--- config.mk ---
export PLATFORM = asap7
export DESIGN_NAME = img_loader_flat
export DESIGN_NICKNAME = d
export VERILOG_FILES = /design/src/rtl/img_loader_if.sv /design/src/rtl/img_loader.sv /design/src/flat_wrapper.sv
export SDC_FILE = /design/constraint.sdc
export NUM_CORES = 1
export LEC_CHECK = 0
export BUFFER_PORTS_ARGS = -buffer_cell BUFx3_ASAP7_75t_R
export CORE_ASPECT_RATIO = 0.75
export CORE_MARGIN = 0.5
export CORE_UTILIZATION = 54
export CORNER = TC
export DETAILED_ROUTE_END_ITERATION = 8
export HOLD_SLACK_MARGIN = 2.0
export PLACE_DENSITY = 0.77
export SETUP_SLACK_MARGIN = 15.0
export SYNTH_ARGS = -nofsm -noshare
export SYNTH_HDL_FRONTEND = slang
export SYNTH_SLANG_ARGS = --single-unit
export TNS_END_PERCENT = 5
--- constraint.sdc ---
# times in ps, capacitances in fF
create_clock -name clk -period 370 [get_ports clk]
set_clock_uncertainty 15 [all_clocks]
set_input_delay 0 -clock clk [delete_from_list [all_inputs] [get_ports clk]]
set_output_delay 0 -clock clk [all_outputs]
set_load 5 [all_outputs]
--- src/rtl/img_loader_if.sv ---
// Byte-in / pixel-write-out bundle between the UART receiver, img_loader and the image RAM.
// The slave side is the loader; the master side feeds bytes and observes the RAM writes.
interface img_loader_if;
    logic [7:0]  rx_data;
    logic        rx_valid;
    logic        we;
    logic [15:0] waddr;
    logic [15:0] wdata;
    logic        busy;
    logic        frame_done;
    logic        err;

    modport slave (
        input  rx_data, rx_valid,
        output we, waddr, wdata, busy, frame_done, err
    );

    modport master (
        output rx_data, rx_valid,
        input  we, waddr, wdata, busy, frame_done, err
    );
endinterface

--- src/rtl/img_loader.sv ---
// Frames a UART byte stream (AA 55 header) into RGB565 pixels written sequentially to image RAM.
// Optional idle-gap abort is enabled by defining IMG_LOADER_TIMEOUT_EN.
module img_loader #(
    parameter int PIXELS      = 40000,
    parameter int TIMEOUT_CYC = 1000000
) (
    input  logic         clk,
    input  logic         rst,
    img_loader_if.slave  bus
);
    typedef enum logic [1:0] {IDLE, SYNC2, HI, LO} state_t;

    localparam logic [15:0] LAST_PIX = 16'(PIXELS - 1);

    // Catch parameter values the 16-bit address and 24-bit gap counter cannot represent.
    if (PIXELS < 1 || PIXELS > 65536 || TIMEOUT_CYC < 1 || TIMEOUT_CYC > 16777216) begin : g_bad_cfg
        $error("img_loader: PIXELS or TIMEOUT_CYC out of range");
    end

    state_t      r_state;
    logic [7:0]  r_hi;
    logic [15:0] r_cnt;
    logic        r_we;
    logic [15:0] r_waddr;
    logic [15:0] r_wdata;
    logic        r_busy;
    logic        r_done;

`ifdef IMG_LOADER_TIMEOUT_EN
    localparam logic [23:0] GAP_LAST = 24'(TIMEOUT_CYC - 1);
    logic [23:0] r_gap;
    logic        r_err;
`endif

    always_ff @(posedge clk or posedge rst) begin
        if (rst) begin
            r_state <= IDLE;
            r_hi    <= '0;
            r_cnt   <= '0;
            r_we    <= 1'b0;
            r_waddr <= '0;
            r_wdata <= '0;
            r_busy  <= 1'b0;
            r_done  <= 1'b0;
`ifdef IMG_LOADER_TIMEOUT_EN
            r_gap   <= '0;
            r_err   <= 1'b0;
`endif
        end else begin
            r_we   <= 1'b0;
            r_done <= 1'b0;
            if (bus.rx_valid) begin
                case (r_state)
                    IDLE: begin
                        if (bus.rx_data == 8'hAA) r_state <= SYNC2;
                    end
                    SYNC2: begin
                        if (bus.rx_data == 8'h55) begin
                            r_state <= HI;
                            r_busy  <= 1'b1;
                            r_cnt   <= '0;
                        end else if (bus.rx_data != 8'hAA) begin
                            r_state <= IDLE;
                        end
                    end
                    HI: begin
                        r_hi    <= bus.rx_data;
                        r_state <= LO;
                    end
                    LO: begin
                        r_we    <= 1'b1;
                        r_waddr <= r_cnt;
                        r_wdata <= {r_hi, bus.rx_data};
                        r_cnt   <= r_cnt + 16'd1;
                        if (r_cnt == LAST_PIX) begin
                            r_done  <= 1'b1;
                            r_busy  <= 1'b0;
                            r_state <= IDLE;
                        end else begin
                            r_state <= HI;
                        end
                    end
                    default: r_state <= IDLE;
                endcase
            end
`ifdef IMG_LOADER_TIMEOUT_EN
            // Gap counter only runs mid-frame; a strobe on the limit cycle wins over the abort.
            r_err <= 1'b0;
            if (bus.rx_valid || !(r_state == HI || r_state == LO)) begin
                r_gap <= '0;
            end else if (r_gap == GAP_LAST) begin
                r_state <= IDLE;
                r_busy  <= 1'b0;
                r_err   <= 1'b1;
                r_gap   <= '0;
            end else begin
                r_gap <= r_gap + 24'd1;
            end
`endif
        end
    end

    assign bus.we         = r_we;
    assign bus.waddr      = r_waddr;
    assign bus.wdata      = r_wdata;
    assign bus.busy       = r_busy;
    assign bus.frame_done = r_done;
`ifdef IMG_LOADER_TIMEOUT_EN
    assign bus.err        = r_err;
`else
    assign bus.err        = 1'b0;
`endif
endmodule

--- src/flat_wrapper.sv ---
// flat-port wrapper written by rule: the top's interface ports become plain ports
module img_loader_flat 
#(
    parameter int PIXELS      = 40000,
    parameter int TIMEOUT_CYC = 1000000
)
  (clk, rst, bus_rx_data, bus_rx_valid, bus_we, bus_waddr, bus_wdata, bus_busy, bus_frame_done, bus_err);
  img_loader_if bus_i ();
  input  logic clk;
  input  logic rst;
  input wire logic [$bits(bus_i.rx_data)-1:0] bus_rx_data;
  input wire logic [$bits(bus_i.rx_valid)-1:0] bus_rx_valid;
  output wire logic [$bits(bus_i.we)-1:0] bus_we;
  output wire logic [$bits(bus_i.waddr)-1:0] bus_waddr;
  output wire logic [$bits(bus_i.wdata)-1:0] bus_wdata;
  output wire logic [$bits(bus_i.busy)-1:0] bus_busy;
  output wire logic [$bits(bus_i.frame_done)-1:0] bus_frame_done;
  output wire logic [$bits(bus_i.err)-1:0] bus_err;
  assign bus_i.rx_data = bus_rx_data;
  assign bus_i.rx_valid = bus_rx_valid;
  assign bus_we = bus_i.we;
  assign bus_waddr = bus_i.waddr;
  assign bus_wdata = bus_i.wdata;
  assign bus_busy = bus_i.busy;
  assign bus_frame_done = bus_i.frame_done;
  assign bus_err = bus_i.err;
  img_loader #(.PIXELS(PIXELS), .TIMEOUT_CYC(TIMEOUT_CYC)) u_core (.clk(clk), .rst(rst), .bus(bus_i));
endmodule
==> impl_metrics.env, run 1 <==
export IMPL_cts_root_buffer="BUFx2"
export IMPL_hp_class="in2async"
export IMPL_cp_required_ps=413
export IMPL_numCtsBuffers=9
export IMPL_ys_seq_area_frac=0.5226
export IMPL_cts_sinks=61
export IMPL_fp_dieH_um=8.839
export IMPL_status="finished clean"
export IMPL_finalHoldViolCount=0
export IMPL_ys_seq_elements=61
export IMPL_firstDrtPassIters=3
export IMPL_power_leakage_nw=39.69
export IMPL_die_x_um=11.45
export IMPL_drtIter0Drc=55
export IMPL_initial_core_util=0.5645
export IMPL_cts_max_path_buffers=2
export IMPL_crit_fanout=6
export IMPL_ir_worst_vdd_v=0.004012
export IMPL_syn_inst=310
export IMPL_path_cells="OR3x2 > OR4x1 > OR4x1 > OR4x1 > AND3x2"
export IMPL_track_usage=0.1115
export IMPL_crit_path_max_incr_delay_ps=79
export IMPL_rsz0062_at_grt="no"
export IMPL_core_area_um2=78.38
export IMPL_syn_to_final_growth_pct=28.07
export IMPL_cp_start_kind="flop"
export IMPL_crit_top_cell="OR4x1"
export IMPL_gp_congestion=0.5528
export IMPL_tns_ps=0
export IMPL_path_clk_slew_ps=31
export IMPL_final_util=0.7230
export IMPL_synth_top_area_cell="DFFASRHQNx1"
export IMPL_hold_ws_ps=10.98
export IMPL_dieArea_um2=101.2
export IMPL_antenna_cells=0
export IMPL_relSlewSlack=0.1504
export IMPL_grt_max_degree=62
export IMPL_io_buffers=45
export IMPL_yosysWarnings=1
export IMPL_synth_area_top_cells="DFFASRHQNx1, OA21x2, INVx1"
export IMPL_cts_setup_buffers=0
export IMPL_m4_length_um=129
export IMPL_register_area_um2=23.12
export IMPL_tightest_slew_ps=271.9
export IMPL_grt_overflow_total=0
export IMPL_num_rows=28
export IMPL_setup_viol=0
export IMPL_postRouteAntennaNets=0
export IMPL_drc=0
export IMPL_routed_via_density=6.551
export IMPL_syn_mean_instance_area_um2=0.1427
export IMPL_final_nets=474
export IMPL_dp_hpwl_um=543.7
export IMPL_h_tree_depth=3
export IMPL_period_needed_ps=326.2
export IMPL_crit_slowest_cell="DFFASRHQNx1"
export IMPL_drive_gt1_frac=0.3747
export IMPL_grt_first_pass_wirelength_um=1424
export IMPL_maxSlewViolCount=0
export IMPL_yosysUniqueCellTypes=31
export IMPL_powerDensity_nw_per_um2=11940
export IMPL_grt_pass1_vias=3067
export IMPL_wl_m2_um=312
export IMPL_cts_tree="done"
export IMPL_max_cap_violations=0
export IMPL_crit_path_end_kind="flop"
export IMPL_wl_m3_um=409
export IMPL_wirelength_um=880
export IMPL_crit_arrival_ps=369
export IMPL_fillers=382
export IMPL_multi_input_area_um2=16.84
export IMPL_yosys_area_top_type_share=0.5226
export IMPL_syn_cell_area_um2=44.25
export IMPL_wl_per_cell_um=1.683
export IMPL_finalCritPeriodShare=0.8816
export IMPL_insertion_delay_ps=63
export IMPL_io_pins=47
export IMPL_via_count=3426
export IMPL_fmax_ghz=3.066
export IMPL_crit_type="reg2reg"
metal layers:
layer,global-route usage,vias to the layer above,part of all wire
M6,0,0,0
M1,-,1272,-
M5,0.03841,0,0.032
M4,0.04105,44,0.15
M7,0,-,0
M2,0.2638,1814,0.35
M3,0.2078,296,0.46
metrics by stage:
stage	power, mW	area [um2]	instances	worst slack, ps
after detailed placement	0.5257	51.38	457	50.29
after floorplan	0.4612	46.87	370	57.02
after CTS	0.6755	56.67	523	46.46
after global placement	0.5234	51.38	457	53.50
final	0.6764	56.67	523	43.80
after global routing	0.6955	56.67	523	37.81
critical path: cells and delay by family (launching register included):
family           cells  cell delay [ps]
DFF                  1               79
and+or+nand+nor      5              226
layout make-up:
cell class / instances / area share
inverters: 61 / 0.04759
tie cells: 62 / 0.04785
well taps: 56 / 0.02881
clock inverters: 2 / 0.002830
repair buffers: 101 / 0.1428
flip-flops and latches: 61 / 0.4080
multi-input cells: 167 / 0.2971
clock buffers: 13 / 0.02495
registers in the layout (all words and copies together), names as in the netlist:
name,cells
u_core.r_cnt,16
u_core.bus.waddr,16
u_core.bus.we,1
u_core.r_hi,8
u_core.bus.wdata,16
u_core.r_state,2
u_core.bus.busy,1
u_core.bus.frame_done,1
cell usage in the layout, fill, tap and decap left out, types with 7 or more instances in the layout:
master	instances
DFFASRHQNx1	61
TIEHIx1	61
BUFx2	60
INVx1	59
BUFx3	50
OA21x2	42
AO21x1	28
NAND2x1	23
OR4x1	12
OR3x1	8
AND3x1	8
NOR2x1	7
AND5x1	7
cell usage after synthesis:
master       count
DFFASRHQNx1     61
INVx1           60
OA21x2          42
AO21x1          28
NAND2x1         23
BUFx2           16
OR4x1           12
AND3x1           8
OR3x1            8
AND5x1           7
NOR2x1           7
AOI21x1          5
AND4x1           4
OR4x2            4
AND2x2           3
NOR3x1           3
AO31x2           2
AOI211x1         2
OA211x2          2
OAI21x1          2
AND3x2           1
AO32x1           1
BUFx3            1
BUFx4f           1
BUFx6f           1
INVx2            1
OA33x2           1
OR2x2            1
OR3x2            1
TIEHIx1          1
TIELOx1          1
logic make-up after synthesis:
group | share of synthesized area
other cells | 0.001977
compound gates | 0.2003
flops | 0.5226
buf+inv | 0.09489
simple gates | 0.1802
path summary, 6_finish.rpt:
path,from,depth (start not counted),end,slack [ps]
setup reg to reg,u_core.r_cnt[3]$_DFFE_PP0P_,5,u_core.r_cnt[15]$_DFFE_PP0P_,44
max in group asynchronous,rst,4,u_core.bus.wdata[2]$_DFFE_PP0P_,266
hold / removal,rst,4,u_core.bus.wdata[11]$_DFFE_PP0P_,11
hold reg to reg,u_core.bus.waddr[0]$_DFFE_PP0P_,1,u_core.bus.waddr[0]$_DFFE_PP0P_,43
setup / recovery,u_core.r_cnt[3]$_DFFE_PP0P_,5,u_core.r_cnt[15]$_DFFE_PP0P_,44
min in group clk,bus_rx_data[0],6,u_core.r_hi[0]$_DFFE_PP0P_,18
repair_timing:
item,CTS,global route
hold buffers,51,0
gates resized for setup,0,0
endpoints found under the hold margin,95,0
power by group:
| group | total, mW | internal, mW | leakage, nW | switching (mW) |
|---|---|---|---|---|
| combinational | 0.274 | 0.125 | 26.6 | 0.149 |
| clock | 0.136 | 0.0671 | 1.88 | 0.0690 |
| sequential | 0.266 | 0.236 | 11.2 | 0.0299 |
(Power assumes the default switching activity.)
==> inputs of run 2 (changes only) <==
--- a/config.mk
+++ b/config.mk
@@ -5,6 +5,7 @@
 export SDC_FILE = /design/constraint.sdc
 export NUM_CORES = 1
 export LEC_CHECK = 0
+export ABC_AREA = 1
 export BUFFER_PORTS_ARGS = -buffer_cell BUFx3_ASAP7_75t_R
 export CORE_ASPECT_RATIO = 0.75
 export CORE_MARGIN = 0.5
==> constraint.sdc (replaced) <==
# times in ps, capacitances in fF
create_clock -name clk -period 330 [get_ports clk]
set_clock_uncertainty 15 [all_clocks]
set_input_delay 0 -clock clk [delete_from_list [all_inputs] [get_ports clk]]
set_output_delay 0 -clock clk [all_outputs]
set_load 5 [all_outputs]
==> impl_metrics.env, run 2 <==
export IMPL_relSlewSlack=0.4774
export IMPL_grt_max_degree=43
export IMPL_synth_commonest_cells="INVx1, DFFASRHQNx1, AO21x1, AND3x1, NOR2x1"
export IMPL_final_nets=513
export IMPL_gp_congestion=0.5356
export IMPL_worstHoldStart="bus_rx_data[5]"
export IMPL_r2r_slack_ps=33
export IMPL_final_common_cell="INVx1"
export IMPL_routed_via_density=6.291
export IMPL_fp_dieH_um=9.180
export IMPL_ir_worst_vdd_v=0.003337
export IMPL_yosys_area_top_type_share=0.4800
export IMPL_synth_top_area_cell="DFFASRHQNx1"
export IMPL_multi_input_area_um2=19.70
export IMPL_wl_per_cell_um=1.610
export IMPL_firstDrtPassIters=2
export IMPL_cp_start_kind="flop"
export IMPL_maxSlewViolCount=0
export IMPL_critPathBufInv=1
export IMPL_path_delay_family="simple AND/OR/NAND/NOR gates"
export IMPL_numCtsBuffers=9
export IMPL_register_area_um2=23.12
export IMPL_track_usage=0.1076
export IMPL_yosysWarnings=1
export IMPL_period_needed_ps=297.4
export IMPL_dp_hpwl_um=622.8
export IMPL_tightest_slew_ps=167.2
export IMPL_h_tree_depth=3
export IMPL_cts_setup_buffers=0
export IMPL_via_count=3567
export IMPL_syn_mean_instance_area_um2=0.1346
export IMPL_die_x_um=11.91
export IMPL_synth_area_top_cells="DFFASRHQNx1, AO21x1, INVx1"
export IMPL_syn_cell_area_um2=48.17
export IMPL_initial_core_util=0.5479
export IMPL_grt_pass1_vias=3273
export IMPL_finalHoldViolCount=0
export IMPL_drive_gt1_frac=0.2604
export IMPL_rr_worst_depth=4
export IMPL_wirelength_um=913
export IMPL_setup_viol=0
export IMPL_crit_slowest_cell="DFFASRHQNx1"
export IMPL_mostFrequentLayoutCells="INVx1, DFFASRHQNx1, TIEHIx1"
export IMPL_max_cap_violations=0
export IMPL_status="finished clean"
export IMPL_power_leakage_nw=48.34
export IMPL_grt_overflow_total=0
export IMPL_ys_flop_type="DFFASRHQNx1"
export IMPL_grt_first_pass_wirelength_um=1492
export IMPL_drtIter0Drc=55
export IMPL_syn_inst=358
export IMPL_crit_path_end_kind="flop"
export IMPL_r2r_start="u_core.r_state[0]$_DFFE_PP0P_"
export IMPL_cp_required_ps=351
export IMPL_cts_max_path_buffers=2
export IMPL_drc=0
export IMPL_cts_tree="done"
export IMPL_ys_seq_elements=61
export IMPL_min_to="u_core.r_hi[5]$_DFFE_PP0P_"
export IMPL_hold_depth=6
export IMPL_yosysUniqueCellTypes=29
export IMPL_path_clk_slew_ps=21
export IMPL_postRouteAntennaNets=0
export IMPL_rsz0062_at_grt="no"
export IMPL_cts_sinks=61
export IMPL_core_area_um2=87.92
export IMPL_hp_class="in2reg"
export IMPL_syn_to_final_growth_pct=25.00
export IMPL_crit_top_cell="AND4x1"
export IMPL_cts_root_buffer="BUFx4"
export IMPL_tns_ps=0
export IMPL_finalCritPeriodShare=0.9011
export IMPL_crit_path_max_incr_delay_ps=94
export IMPL_antenna_cells=0
export IMPL_crit_fanout=42
export IMPL_crit_arrival_ps=319
export IMPL_ys_seq_area_frac=0.4800
export IMPL_fillers=435
export IMPL_fmax_ghz=3.363
export IMPL_insertion_delay_ps=61
export IMPL_io_buffers=45
export IMPL_path_cells="NOR2x2 > BUFx6f > AND4x1 > AND4x1"
export IMPL_dieArea_um2=109.3
export IMPL_io_pins=47
export IMPL_yosysMostFrequentCell="INVx1"
export IMPL_ys_async_sr_fraction=1.000
export IMPL_powerDensity_nw_per_um2=6308
export IMPL_r2r_end="u_core.bus.frame_done$_DFF_PP0_"
export IMPL_power_uw=379.8
export IMPL_num_rows=30
export IMPL_crit_type="reg2reg"
-- run 2: cell count changes in the layout (fill, tap and decap cells not counted), sizes merged, moves of 7 or more --
cell | previous run | this run
OR4 | 16 | 0
OA21 | 42 | 1
OAI21 | 2 | 20
AND5 | 7 | 0
AND3 | 9 | 34
BUF | 114 | 107
AO21 | 28 | 43
NOR2 | 7 | 35
INV | 63 | 78
-- run 2: cell families after synthesis --
logic type	Yosys count	share of synthesized area
AOI/OAI and AO/OA	76	0.1589
and+or+nand+nor	117	0.2300
DFF	61	0.4800
buffers and inverters	96	0.1093
other	2	0.001816
xor gates and xnor gates	6	0.01998
-- run 2: how the worst max path moves through the flow --
stage / endpoint / cells after the start / slack [ps] / from
global route: u_core.r_cnt[3]$_DFFE_PP0P_ / 7 / 26 / u_core.r_state[0]$_DFFE_PP0P_
global placement: u_core.r_cnt[12]$_DFFE_PP0P_ / 7 / 42 / u_core.r_cnt[3]$_DFFE_PP0P_
finish: u_core.bus.frame_done$_DFF_PP0_ / 4 / 33 / u_core.r_state[0]$_DFFE_PP0P_
detailed placement: u_core.r_cnt[3]$_DFFE_PP0P_ / 7 / 34 / u_core.r_state[0]$_DFFE_PP0P_
floorplan: u_core.r_cnt[12]$_DFFE_PP0P_ / 7 / 66 / u_core.r_cnt[0]$_DFFE_PP0P_
CTS: u_core.r_cnt[3]$_DFFE_PP0P_ / 7 / 37 / u_core.r_state[0]$_DFFE_PP0P_
-- run 2: worst min-delay path: cells and delay by family --
| family | cells | cell delay [ps] |
|---|---|---|
| compound gates | 1 | 20 |
| buf+inv | 4 | 64 |
| simple gates | 1 | 12 |
-- run 2: power by group --
| group | total (mW) | switching [mW] | internal, mW |
|---|---|---|---|
| combinational | 0.0572 | 0.0349 | 0.0223 |
| clock | 0.171 | 0.0784 | 0.0926 |
| sequential | 0.152 | 0.0102 | 0.141 |
-- run 2: cell type report --
class / instances / area share
tap: 60 / 0.02906
timing repair buffer: 93 / 0.1286
clock buffer: 14 / 0.02736
sequential: 61 / 0.3840
tie: 62 / 0.04504
multi-input combinational: 199 / 0.3271
clock inverter: 2 / 0.002663
inverter: 76 / 0.05617
-- run 2: timing repair --
| action | in CTS | in global routing |
|---|---|---|
| gates resized for setup | 0 | 0 |
| endpoints found under the hold margin | 73 | 0 |
| hold buffers | 39 | 0 |
-- run 2: per-layer routing --
layer	wire (um)	vias to the layer above	global-route usage
M1	-	1339	-
M4	114	40	0.04035
M7	0	-	0
M6	0	0	0
M3	431	273	0.2001
M5	19	0	0.02497
M2	347	1915	0.2667
-- run 2: metrics by stage --
stage | utilization | setup WS, ps | cell area (um2) | cells | hold slack [ps]
2_1_floorplan | - | 66.25 | 50.80 | 418 | -4.327
3_3_place_gp | 0.6320 | 42.36 | 55.56 | 512 | 15.19
3_5_place_dp | 0.6320 | 33.94 | 55.56 | 512 | 15.14
4_1_cts | 0.6849 | 36.87 | 60.22 | 567 | 2.621
5_1_grt | 0.6849 | 26.31 | 60.22 | 567 | 3.997
6_report | 0.6849 | 32.62 | 60.22 | 567 | 4.806
==> inputs of run 3 (changes only) <==
--- a/config.mk
+++ b/config.mk
@@ -9,11 +9,11 @@
 export BUFFER_PORTS_ARGS = -buffer_cell BUFx3_ASAP7_75t_R
 export CORE_ASPECT_RATIO = 0.75
 export CORE_MARGIN = 0.5
-export CORE_UTILIZATION = 54
+export CORE_UTILIZATION = 45
 export CORNER = TC
 export DETAILED_ROUTE_END_ITERATION = 8
 export HOLD_SLACK_MARGIN = 2.0
-export PLACE_DENSITY = 0.77
+export PLACE_DENSITY = 0.66
 export SETUP_SLACK_MARGIN = 15.0
 export SYNTH_ARGS = -nofsm -noshare
 export SYNTH_HDL_FRONTEND = slang
==> constraint.sdc (replaced) <==
# times in ps, capacitances in fF
create_clock -name clk -period 330 [get_ports clk]
set_clock_uncertainty 15 [all_clocks]
set_input_delay 0 -clock clk [delete_from_list [all_inputs] [get_ports clk]]
set_output_delay 0 -clock clk [all_outputs]
set_load 10 [all_outputs]
==> impl_metrics.env, run 3 (same netlist as run 2, synthesis figures left out) <==
export IMPL_powerDensity_nw_per_um2=6433
export IMPL_antenna_cells=0
export IMPL_final_nets=511
export IMPL_register_area_um2=23.12
export IMPL_grt_overflow_total=0
export IMPL_drive_gt1_frac=0.2545
export IMPL_fmax_ghz=3.327
export IMPL_power_uw=387.1
export IMPL_crit_type="reg2reg"
export IMPL_grt_max_degree=43
export IMPL_path_clk_slew_ps=20
export IMPL_core_area_um2=105.9
export IMPL_dieArea_um2=129.0
export IMPL_numCtsBuffers=9
export IMPL_maxSlewViolCount=0
export IMPL_cp_required_ps=357
export IMPL_cts_sinks=61
export IMPL_grt_first_pass_wirelength_um=1464
export IMPL_cp_start_kind="flop"
export IMPL_io_pins=47
export IMPL_finalCritPeriodShare=0.9108
export IMPL_drc=0
export IMPL_initial_core_util=0.4551
export IMPL_multi_input_area_um2=19.70
export IMPL_crit_path_max_incr_delay_ps=95
export IMPL_firstDrtPassIters=2
export IMPL_worstHoldStart="bus_rx_data[5]"
export IMPL_hold_ws_ps=6.111
export IMPL_setup_viol=0
export IMPL_relSlewSlack=0.4807
export IMPL_power_leakage_nw=48.05
export IMPL_via_count=3451
export IMPL_cts_max_path_buffers=2
export IMPL_fp_dieH_um=9.960
export IMPL_ir_worst_vdd_v=0.001847
export IMPL_h_tree_depth=3
export IMPL_path_delay_family="flip-flops"
export IMPL_io_buffers=45
export IMPL_die_x_um=12.95
export IMPL_period_needed_ps=300.6
export IMPL_track_usage=0.09141
export IMPL_final_common_cell="INVx1"
export IMPL_hp_class="in2reg"
export IMPL_crit_slowest_cell="DFFASRHQNx1"
export IMPL_finalHoldViolCount=0
export IMPL_path_cells="NOR2x2 > BUFx6f > INVx1 > NAND3x1 > OAI21x1 > NOR2x1"
export IMPL_insertion_delay_ps=61
export IMPL_tightest_slew_ps=166.2
export IMPL_grt_pass1_vias=3133
export IMPL_rsz0062_at_grt="no"
export IMPL_fillers=564
export IMPL_wl_m2_um=387
export IMPL_num_rows=33
export IMPL_crit_path_end_kind="flop"
export IMPL_postRouteAntennaNets=0
export IMPL_wl_m3_um=397
export IMPL_status="finished clean"
export IMPL_tns_ps=0
export IMPL_crit_fanout=42
export IMPL_max_cap_violations=0
export IMPL_crit_arrival_ps=327
export IMPL_cts_tree="done"
export IMPL_routed_via_density=6.065
export IMPL_mostFrequentLayoutCells="INVx1, DFFASRHQNx1, TIEHIx1"
export IMPL_syn_to_final_growth_pct=24.91
export IMPL_drtIter0Drc=60
export IMPL_top_layer="M5"
export IMPL_crit_path_start="u_core.r_state[0]$_DFFE_PP0P_"
export IMPL_r2r_start="u_core.r_state[0]$_DFFE_PP0P_"
export IMPL_wirelength_um=896
export IMPL_dp_hpwl_um=623
export IMPL_wl_per_cell_um=1.575
export IMPL_cts_root_buffer="BUFx4"
export IMPL_m4_length_um=88
export IMPL_critPathBufInv=2
export IMPL_gp_congestion=0.5404
export IMPL_ctsResizeCount=0
==> run 3: changes by cell type in the layout (fill, tap and decap cells not counted), sizes merged <==
cell | previous run | this run
BUF | 107 | 105
INV | 78 | 76
==> run 3: area by class of cell <==
type	instances	share of cell area
timing repair buffer	91	0.1260
inverter	76	0.05622
sequential	61	0.3843
clock buffer	14	0.02908
tie	62	0.04507
tap	66	0.03198
multi-input combinational	199	0.3274
==> run 3: per-layer routing <==
layer,global-route usage,up-vias
M7,0,-
M6,0,0
M5,0.02444,0
M4,0.03329,30
M3,0.1639,193
M2,0.2313,1895
M1,-,1333
==> run 3: final timing paths <==
path | to | slack [ps] | cells after the start
hold reg to reg | u_core.bus.waddr[0]$_DFFE_PP0P_ | 44 | 1
hold / removal | u_core.r_hi[5]$_DFFE_PP0P_ | 6 | 6
setup reg to reg | u_core.r_cnt[2]$_DFFE_PP0P_ | 29 | 6
min in group asynchronous | u_core.r_state[0]$_DFFE_PP0P_ | 13 | 7
max in group asynchronous | u_core.r_cnt[5]$_DFFE_PP0P_ | 209 | 7
setup / recovery | u_core.r_cnt[2]$_DFFE_PP0P_ | 29 | 6
==> run 3: report_power, final <==
| group | leakage [nW] | switching, mW | internal [mW] |
|---|---|---|---|
| Clock | 2.23 | 0.0735 | 0.0971 |
| Combinational | 36.8 | 0.0426 | 0.0222 |
| Sequential | 8.98 | 0.0101 | 0.142 |
==> run 3: what timing repair did <==
action,CTS,global route
setup buffers,0,0
endpoints found under the hold margin,68,0
hold buffers,38,0
==> run 3: per-stage QoR <==
stage	worst slack, ps	instance area, um2	util	cells
3_3_place_gp	43.01	55.65	0.5258	517
2_1_floorplan	66.25	50.80	-	418
3_5_place_dp	33.64	55.65	0.5258	517
4_1_cts	31.91	60.17	0.5685	569
5_1_grt	21.11	60.17	0.5685	569
6_report	29.45	60.17	0.5685	569
==> run 3: worst reg2reg max path, stage delays in order (launching register included) <==
cell and delay, ps:
DFFASRHQNx1 95, NOR2x2 24, BUFx6f 43, INVx1 35, NAND3x1 37, OAI21x1 20
NOR2x1 13
